<file path="src/rtl/dec_bus_pkg.sv">
// Shared types and default sizes for the arbitrated line-decoder bus.
package dec_bus_pkg;
  typedef enum logic [1:0] {IDLE, DRIVE, GAP} dec_bus_state_t;
  localparam int DEC_AW = 5;
  localparam int DEC_DW = 32;
endpackage

</file>
<file path="src/rtl/dec_line_decoder.sv">
// Enable-gated AW-to-DW one-hot line decoder, purely combinational.
module dec_line_decoder #(
  parameter int AW = dec_bus_pkg::DEC_AW,
  parameter int DW = dec_bus_pkg::DEC_DW
) (
  input  logic [AW-1:0] addr_i,
  input  logic          en_i,
  output logic [DW-1:0] dec_o
);
  for (genvar i = 0; i < DW; i++) begin : g_line
    assign dec_o[i] = en_i && (addr_i == AW'(i));
  end
endmodule

</file>
<file path="src/rtl/dec_bus_arbiter.sv">
// Round-robin arbiter granting one requester at a time a HOLD-cycle window
// on a shared enable-gated line decoder, followed by one idle gap cycle.
module dec_bus_arbiter
  import dec_bus_pkg::*;
#(
  parameter int NREQ = 4,
  parameter int AW   = DEC_AW,
  parameter int DW   = DEC_DW,
  parameter int HOLD = 2
) (
  input  logic               clk,
  input  logic               rst_n,
  input  logic [NREQ-1:0]    req_i,
  input  logic [NREQ*AW-1:0] addr_i,
  output logic [NREQ-1:0]    grant_o,
  output logic [NREQ-1:0]    ack_o,
  output logic [AW-1:0]      addr_o,
  output logic               en_o,
  output logic [DW-1:0]      dec_o,
  output logic               busy_o
);
  localparam int PW = $clog2(NREQ);
  localparam int CW = (HOLD > 1) ? $clog2(HOLD) : 1;

  dec_bus_state_t  state_q;
  logic [NREQ-1:0] grant_q, ack_q;
  logic [AW-1:0]   addr_q;
  logic            en_q, busy_q;
  logic [PW-1:0]   rr_ptr_q;
  logic [CW-1:0]   cnt_q;

  logic            win_found;
  logic [PW-1:0]   win_idx, cand;
  logic [PW-1:0]   rr_ptr_d;
  logic [NREQ-1:0] grant_d;
  logic [AW-1:0]   addr_d;

  // Scan from the highest offset down so the lowest offset from rr_ptr wins.
  always_comb begin
    win_found = 1'b0;
    win_idx   = '0;
    cand      = '0;
    for (int k = NREQ - 1; k >= 0; k--) begin
      cand = PW'((int'(rr_ptr_q) + k) % NREQ);
      if (req_i[cand]) begin
        win_found = 1'b1;
        win_idx   = cand;
      end
    end
  end

  always_comb begin
    grant_d  = '0;
    grant_d[win_idx] = 1'b1;
    addr_d   = addr_i[int'(win_idx)*AW +: AW];
    rr_ptr_d = (int'(win_idx) == NREQ - 1) ? '0 : win_idx + 1'b1;
  end

  always_ff @(posedge clk or negedge rst_n) begin
    if (!rst_n) begin
      state_q  <= IDLE;
      grant_q  <= '0;
      ack_q    <= '0;
      addr_q   <= '0;
      en_q     <= 1'b0;
      busy_q   <= 1'b0;
      rr_ptr_q <= '0;
      cnt_q    <= '0;
    end else begin
      ack_q <= '0;
      case (state_q)
        IDLE: if (win_found) begin
          state_q  <= DRIVE;
          grant_q  <= grant_d;
          addr_q   <= addr_d;
          en_q     <= 1'b1;
          busy_q   <= 1'b1;
          cnt_q    <= CW'(HOLD - 1);
          rr_ptr_q <= rr_ptr_d;
          if (HOLD == 1) ack_q <= grant_d;
        end
        DRIVE: begin
          if (cnt_q == '0) begin
            state_q <= GAP;
            grant_q <= '0;
            en_q    <= 1'b0;
          end else begin
            cnt_q <= cnt_q - 1'b1;
            // ack registered one edge early so it lands on the last DRIVE cycle
            if (cnt_q == CW'(1)) ack_q <= grant_q;
          end
        end
        GAP: begin
          state_q <= IDLE;
          busy_q  <= 1'b0;
        end
        default: state_q <= IDLE;
      endcase
    end
  end

  assign grant_o = grant_q;
  assign ack_o   = ack_q;
  assign addr_o  = addr_q;
  assign en_o    = en_q;
  assign busy_o  = busy_q;

  dec_line_decoder #(.AW(AW), .DW(DW)) u_dec (
    .addr_i (addr_q),
    .en_i   (en_q),
    .dec_o  (dec_o)
  );
endmodule
</file>
<file path="config.mk">
export PLATFORM = ihp-sg13g2
export DESIGN_NAME = dec_bus_arbiter
export DESIGN_NICKNAME = d
export VERILOG_FILES = /design/src/rtl/dec_bus_pkg.sv /design/src/rtl/dec_line_decoder.sv /design/src/rtl/dec_bus_arbiter.sv
export SDC_FILE = /design/constraint.sdc
export NUM_CORES = 1
export LEC_CHECK = 0
export BUFFER_PORTS_ARGS = -buffer_cell sg13g2_buf_4
export CELL_PAD_IN_SITES_DETAIL_PLACEMENT = 0
export CELL_PAD_IN_SITES_GLOBAL_PLACEMENT = 2
export CORE_MARGIN = 20
export CORE_UTILIZATION = 31
export CTS_BUF_LIST = sg13g2_buf_4
export CTS_CLUSTER_DIAMETER = 100
export DETAILED_ROUTE_END_ITERATION = 12
export GPL_TIMING_DRIVEN = 1
export MAX_ROUTING_LAYER = Metal4
export PLACE_DENSITY_LB_ADDON = 0.05
export SYNTH_ARGS = -nofsm -noshare
export SYNTH_HDL_FRONTEND = slang
export SYNTH_HIERARCHICAL = 1
export SYNTH_SLANG_ARGS = --single-unit
</file>
<file path="constraint.sdc">
create_clock -name clk -period 2.3 [get_ports clk]
set_input_delay 0.46 -clock clk [delete_from_list [all_inputs] [get_ports clk]]
set_output_delay 0.46 -clock clk [all_outputs]
set_load 0.1 [all_outputs]
</file>
==> results of run 1 <==
==> cells by family after synthesis <==
logic type	share of synthesized area, %
AOI/OAI and AO/OA	14.2
DFF	40.6
buffers and inverters	6.84
and+or+nand+nor	37.0
muxes	0.752
xor gates and xnor gates	0.602
==> registers in the layout, summed over array words and instances (netlist names) <==
signal    cells
busy_o        1
grant_o       4
rr_ptr_q      2
ack_o         4
cnt_q         1
state_q       2
en_o          1
addr_o        5
==> stage by stage <==
step | setup slack (ns) | power, mW | utilization (%) | hold WS, ns
2_1_floorplan | 0.110 | 1.74 | - | 0.261
3_3_place_gp | 0.797 | 2.05 | 46.7 | 0.279
3_5_place_dp | 0.758 | 2.06 | 46.7 | 0.277
4_1_cts | 0.713 | 2.21 | 47.7 | 0.290
5_1_grt | 0.638 | 2.30 | 47.7 | 0.302
6_report | 0.728 | 2.19 | 47.7 | 0.290
==> per-layer routing <==
metal	track usage [%]	share of wire, %	wire [um]	vias to the layer above
Metal5	-	0	0	-
Metal4	0	0.32	21	0
Metal3	9.26	48	3200	12
Metal2	13.5	51	3390	633
Metal1	-	-	-	724
==> Yosys cell counts, drive strengths merged <==
cell type / count / share of area (%)
a21o: 3 / 1.6
a21oi: 4 / 1.5
a221oi: 10 / 6.0
a22oi: 8 / 3.6
and2: 16 / 6.0
buf: 9 / 4.8
dfrbpq: 20 / 41
inv: 9 / 2.0
mux2: 1 / 0.75
nand2: 5 / 1.7
nand2b: 10 / 4.9
nand3: 1 / 0.38
nand3b: 2 / 1.1
nand4: 1 / 0.45
nor2: 11 / 3.5
nor2b: 6 / 2.3
nor3: 30 / 14
nor4: 1 / 0.90
o21ai: 4 / 1.5
or2: 3 / 1.1
or3: 1 / 0.53
xnor2: 1 / 0.60
==> layout make-up <==
| type | count | area [sq um] |
|---|---|---|
| fill | 449 | 3820 |
| multi-input combinational | 118 | 1270 |
| timing repair buffer | 82 | 1120 |
| sequential | 20 | 980 |
| clock buffer | 5 | 72.6 |
| inverter | 9 | 49.0 |
==> power by group <==
group | internal (mW) | total (mW) | switching [mW]
logic | 0.380 | 1.28 | 0.904
registers | 0.657 | 0.757 | 0.0997
clock network | 0.0798 | 0.151 | 0.0711
==> worst max-delay path, delay by kind of cell (launching register included) <==
kind	cells	cell delay, ns
buf+inv	2	0.38
simple gates	2	0.29
flops	1	0.25
==> worst paths after layout <==
check | from | endpoint | slack [ns] | depth (start not counted)
worst max-delay path | en_o | dec_o[26] | 0.73 | 4
worst min-delay path | grant_o[2] | ack_o[2] | 0.29 | 1
worst max register to register | rr_ptr_q[1] | addr_o[0] | 1.06 | 6
worst min register to register | grant_o[2] | ack_o[2] | 0.29 | 1
max in group asynchronous | rst_n | addr_o[0] | 1.54 | 2
min in group asynchronous | rst_n | ack_o[0] | 0.48 | 1
==> flow_summary.toml, run 1 <==
[status]
status = "finished clean"

[placed_design]
placedInstanceArea_sq_um = 3410
dpl.hpwl_um = 5640
place_inst = 229
portBuffers = 72
gp_congestion = 0.677

[route]
drcViolationCount = 0
vias_per_cell = 5.85
routed_wl_um = 6620
wl_per_cell_um = 28.3
ant_nets = 0
drtPass1Iterations = 4
num_vias = 1369
dr.first_iter.drc_count = 68

[clocking]
root_buffer = "buf_4"
htreeDepth = 2
cts_setup_buffers = 0
cts_buffer_depth = 2
clkLatencyLatePin_ns = 0.18
cts_hold_buf = 0
clk_pin_slew_worst_paths_ns = 0.04
cts_tree = "done"
cts_buffers = 5
cts-resized-gates = 0
clock-sinks = 20

[global_route]
grt_antenna_before_repair = 0
grt_pass1_vias = 1425
grt-ovfl-total = 0
grt_pass1_wl_um = 9890
grt_max_degree = 9
grt.total_usage_pct = 7.76

[timing]
setup_tns_ns = 0
finalSetupViolCount = 0
slew_headroom_pct = 88.8
post-route-min-period_ns = 1.57
max_clock_freq_ghz = 0.636
hold_violations = 0
report.final.slew_viol_count = 0
worst_pin_slew_ns = 0.281
rsz0062_at_grt = "no"
min_period_over_period_pct = 68.3
drv_fanout = 0
fin_worst_skew_ns = 0.00160

[flow_run]
maxCapViolations = 0

[floorplan]
start_util_pct = 33.0
die_w_um = 128
io_pins = 73
core_area_sq_um = 7300
num_rows = 22
die-area_sq_um = 16400
nWellTaps = 0
die_h_um = 128

[setup_path]
worstPathArrival_ns = 1.11
cpPeakStageDelay_ns = 0.25
cp_slowest_cell = "dfrbpq_1"
cp_max_fo = 8
start_kind = "flop"
path_cells = "nand2_1, buf_1, nor3_1, buf_4"
crit_required_ns = 1.84
cp-end-kind = "primary output"
worstSetupPathType = "flop to primary output"

[synth]
syn-cell-area_sq_um = 2410
ys.warnings.count = 4
syn_nets = 182
syn_inst = 156
synth_cell_types = 29
ys_seq_elements = 20
synth_area_per_cell_sq_um = 15.5
seq_area_frac_synth_pct = 40.6

[layout]
n_antenna_cell = 0
area_delta_synth_final_pct = 44.5
final_common_cell = "buf_4"
layout.nets = 262
final_cell_mix = "buf_4 (77), nor3_1 (20), dfrbpq_1 (20), and2_1 (16)"
drive_gt1_share_pct = 40.6
stdcell_area_sq_um = 3490
stdcell_count = 234

[power_and_ir_drop]
power.density_nw_per_um2 = 628
leakage_nw = 263
irDropWorstVdd_mv = 2.98

[min_path]
min_path_type = "flop to flop"
No activity file was read; power rests on OpenSTA's default activity.
==> inputs of run 2 (changes only) <==
--- a/config.mk
+++ b/config.mk
@@ -9,7 +9,7 @@
 export CELL_PAD_IN_SITES_DETAIL_PLACEMENT = 0
 export CELL_PAD_IN_SITES_GLOBAL_PLACEMENT = 2
 export CORE_MARGIN = 20
-export CORE_UTILIZATION = 31
+export CORE_UTILIZATION = 29
 export CTS_BUF_LIST = sg13g2_buf_4
 export CTS_CLUSTER_DIAMETER = 100
 export DETAILED_ROUTE_END_ITERATION = 12
==> constraint.sdc (replaced) <==
create_clock -name clk -period 1.65 [get_ports clk]
set_input_delay 0.33 -clock clk [delete_from_list [all_inputs] [get_ports clk]]
set_output_delay 0.33 -clock clk [all_outputs]
set_load 0.1 [all_outputs]
==> flow_summary.toml, run 2 (synthesis results as in run 1) <==
[timing]
finalSetupViolCount = 0
rsz0062_at_grt = "no"
hold_violations = 0
slew_headroom_pct = 87.7
fin_worst_skew_ns = 0.00235
worst_pin_slew_ns = 0.308
setup_tns_ns = 0
post-route-min-period_ns = 1.46
min_period_over_period_pct = 88.6
report.final.slew_viol_count = 0
max_clock_freq_ghz = 0.684
drv_fanout = 0

[layout]
layout.nets = 263
fillers = 504
final_common_cell = "buf_4"
drive_gt1_share_pct = 43.7
final_core_util_pct = 45.2
area_delta_synth_final_pct = 47.7
final_cell_mix = "buf_4 (77), dfrbpq_1 (19), and2_1 (16), nor3_2 (16), nor3_1 (14)"
largest_register_ffs = 5
n_antenna_cell = 0

[setup_path]
worstPathArrival_ns = 1.13
worstSetupPathType = "flop to primary output"
startpoint = "addr_o[4]"
rr_worst_depth = 6
r2r_end = "addr_o[2]"
cp-end-kind = "primary output"
rr_startpoint = "rr_ptr_q[1]"
start_kind = "flop"
cp_max_fo = 7
r2r_slack_ns = 0.41
crit_required_ns = 1.32

[floorplan]
die-area_sq_um = 17200
die_w_um = 131
num_rows = 23
nWellTaps = 0
start_util_pct = 30.6
die_h_um = 131
core_area_sq_um = 7890
io_pins = 73

[clocking]
clkLatencyLatePin_ns = 0.19
clk_pin_slew_worst_paths_ns = 0.04
cts_buffer_depth = 2
htreeDepth = 2
clock-sinks = 20
root_buffer = "buf_4"
cts-resized-gates = 0
cts_hold_buf = 0
cts_setup_buffers = 0
cts_tree = "done"
cts_buffers = 5

[global_route]
grt_pass1_vias = 1513
grt_pass1_wl_um = 10500
grt.total_usage_pct = 7.73
grt_antenna_before_repair = 0
grt_max_degree = 9
grt-ovfl-total = 0

[power_and_ir_drop]
power.density_nw_per_um2 = 872
power_mw = 3.11
leakage_nw = 294
irDropWorstVdd_mv = 4.73

[min_path]
min_path_type = "flop to flop"
hold_path.startpoint = "busy_o"
whs_endpoint = "busy_o"
hold_path_depth = 2

[route]
routed_wl_um = 6850
dr.first_iter.drc_count = 57
drtPass1Iterations = 4
vias_per_cell = 5.61
num_vias = 1336
ant_nets = 0
wl_per_cell_um = 28.8
drcViolationCount = 0

[placed_design]
portBuffers = 72
gp_congestion = 0.714
dpl.hpwl_um = 5790

[flow_run]
maxCapViolations = 0

[status]
status = "finished clean"
-- run 2: changes by cell type in the layout (fill, tap and decap cells not counted), sizes merged --
cell,previous run,this run
buf,87,88
inv,9,12
-- run 2: worst max-delay path by stage --
stage	end	slack, ns	depth (start not counted)
global route	dec_o[18]	0.10	4
CTS	dec_o[18]	0.17	4
detailed placement	addr_o[1]	0.32	7
floorplan	dec_o[20]	-0.41	2
global placement	addr_o[1]	0.36	7
finish	dec_o[18]	0.19	4
-- run 2: routing by layer --
layer,global-route usage [%],wire length (um)
Metal4,0,4
Metal5,-,0
Metal3,9.53,3300
Metal2,13.0,3550
-- run 2: layout make-up --
cell class                 instances  area [sq um]  area share [%]
multi-input combinational        118          1320            37.0
timing repair buffer              83          1120            31.6
sequential                        20           982            27.5
clock buffer                       5          72.6            2.04
inverter                           9          49.0            1.37
clock inverter                     3          16.3           0.458
-- run 2: stage by stage --
step | area, sq um | setup slack (ns) | std cells | hold slack [ns]
CTS | 3560 | 0.170 | 238 | 0.299
global route | 3560 | 0.102 | 238 | 0.315
detailed placement | 3470 | 0.317 | 230 | 0.285
global placement | 3470 | 0.364 | 230 | 0.288
finish | 3560 | 0.188 | 238 | 0.296
floorplan | 2470 | -0.410 | 156 | 0.261
-- run 2: power by group --
group / internal [mW] / switching [mW]
Combinational: 0.533 / 1.29
Clock: 0.117 / 0.107
Sequential: 0.918 / 0.141
-- run 2: worst max-delay path, cell delays in order (launching register included) --
cell and delay (ns):
dfrbpq_1 0.23, nand2_1 0.20, buf_1 0.18, nor3_1 0.12
buf_4 0.21
==> inputs of run 3 (changes only) <==
--- a/config.mk
+++ b/config.mk
@@ -14,8 +14,9 @@
 export CTS_CLUSTER_DIAMETER = 100
 export DETAILED_ROUTE_END_ITERATION = 12
 export GPL_TIMING_DRIVEN = 1
+export HOLD_SLACK_MARGIN = 0.1
 export MAX_ROUTING_LAYER = Metal4
-export PLACE_DENSITY_LB_ADDON = 0.05
+export PLACE_DENSITY = 0.81
 export SYNTH_ARGS = -nofsm -noshare
 export SYNTH_HDL_FRONTEND = slang
 export SYNTH_HIERARCHICAL = 1
==> flow_summary.toml, run 3 (synthesis results as in run 1) <==
[floorplan]
nWellTaps = 0
num_rows = 23
io_pins = 73
die-area_sq_um = 17200
core_area_sq_um = 7890
die_w_um = 131
die_h_um = 131
start_util_pct = 30.6

[min_path]
whs_endpoint = "busy_o"
hold_path_depth = 2
hold_path.startpoint = "busy_o"
min_path_type = "flop to flop"

[route]
vias_per_cell = 5.86
wl_per_cell_um = 28.0
routed_wl_um = 6630
drtPass1Iterations = 4
num_vias = 1388
drcViolationCount = 0
dr.first_iter.drc_count = 49
ant_nets = 0

[clocking]
cts-resized-gates = 0
clock-sinks = 20
cts_buffer_depth = 2
cts_hold_buf = 0
cts_tree = "done"
htreeDepth = 2
root_buffer = "buf_4"
cts_setup_buffers = 0
clk_pin_slew_worst_paths_ns = 0.04
cts_buffers = 5
clkLatencyLatePin_ns = 0.19

[layout]
drive_gt1_share_pct = 43.9
final_cell_mix = "buf_4 (77), dfrbpq_1 (19), and2_1 (16), nor3_2 (16), nor3_1 (14)"
n_antenna_cell = 0
final_common_cell = "buf_4"
area_delta_synth_final_pct = 47.4
largest_register_ffs = 5
layout.nets = 262
stdcell_count = 237

[timing]
worst_pin_slew_ns = 0.266
finalSetupViolCount = 0
report.final.slew_viol_count = 0
timing.final.ws_setup_ns = 0.203
hold_violations = 0
max_clock_freq_ghz = 0.691
rsz0062_at_grt = "no"
fin_worst_skew_ns = 0.00581
drv_fanout = 0
slew_headroom_pct = 89.4
post-route-min-period_ns = 1.45
min_period_over_period_pct = 87.7

[setup_path]
r2r_end = "addr_o[1]"
rr_worst_depth = 6
r2r_slack_ns = 0.44
rr_startpoint = "rr_ptr_q[1]"
path_cells = "nand2_1, buf_1, nor3_1, buf_4"
start_kind = "flop"
cp-end-kind = "primary output"
worstPathArrival_ns = 1.12
cp_max_fo = 8
crit_required_ns = 1.32
worstSetupPathType = "flop to primary output"
cpPeakStageDelay_ns = 0.23
cp_slowest_cell = "dfrbpq_1"

[global_route]
grt.total_usage_pct = 7.51
grt_pass1_vias = 1511
grt_max_degree = 9
grt_antenna_before_repair = 0
grt-ovfl-total = 0
grt_pass1_wl_um = 10500

[placed_design]
gp_congestion = 0.703
portBuffers = 72
place_inst = 229
pre_cts_slack_ns = 0.338
dpl.hpwl_um = 5680

[status]
status = "finished clean"

[power_and_ir_drop]
power.density_nw_per_um2 = 872
irDropWorstVdd_mv = 10.1
leakage_nw = 295

[flow_run]
maxCapViolations = 0
-- run 3: worst max-delay path: cells and delay by family (launching register included) --
kind                   cells  cell delay [ns]
flip-flops                 1             0.23
buffers and inverters      2             0.40
AND/OR/NAND/NOR            2             0.30
-- run 3: worst max-delay path by stage --
stage                   start   endpoint  slack [ns]
global placement     req_i[3]  addr_o[4]        0.35
finish              addr_o[4]  dec_o[19]        0.20
CTS                 addr_o[4]  dec_o[23]        0.19
global route        addr_o[4]  dec_o[19]        0.09
floorplan           addr_o[2]  dec_o[20]       -0.41
detailed placement   req_i[0]  addr_o[2]        0.34
-- run 3: where the power goes --
group	internal (mW)	total (mW)	switching, mW
clock	0.117	0.222	0.105
combinational	0.533	1.82	1.29
sequential	0.918	1.06	0.140
-- run 3: layer usage --
layer   GRT usage [%]  routed length (um)  vias up
Metal3           9.04                3350        6
Metal5              -                   0        -
Metal2           13.0                3270      650
Metal4              0                  11        0
Metal1              -                   -      732
-- run 3: area by class of cell --
type,instances,area (sq um)
flip-flops and latches,20,982
repair buffers,82,1120
clock buffers,5,72.6
fillers,498,4330
clock inverters,3,16.3
inverters,9,49.0
multi-input cells,118,1320
-- run 3: per-stage QoR --
| step | hold slack [ns] | instance area, sq um | setup TNS, ns | utilization (%) | power (mW) |
|---|---|---|---|---|---|
| 2_1_floorplan | 0.261 | 2470 | -5.30 | - | 2.46 |
| 3_3_place_gp | 0.286 | 3470 | 0 | 44.0 | 2.88 |
| 5_1_grt | 0.317 | 3560 | 0 | 45.1 | 3.26 |
| 4_1_cts | 0.296 | 3560 | 0 | 45.1 | 3.12 |
| 3_5_place_dp | 0.287 | 3470 | 0 | 44.0 | 2.89 |
| 6_report | 0.292 | 3560 | 0 | 45.1 | 3.10 |
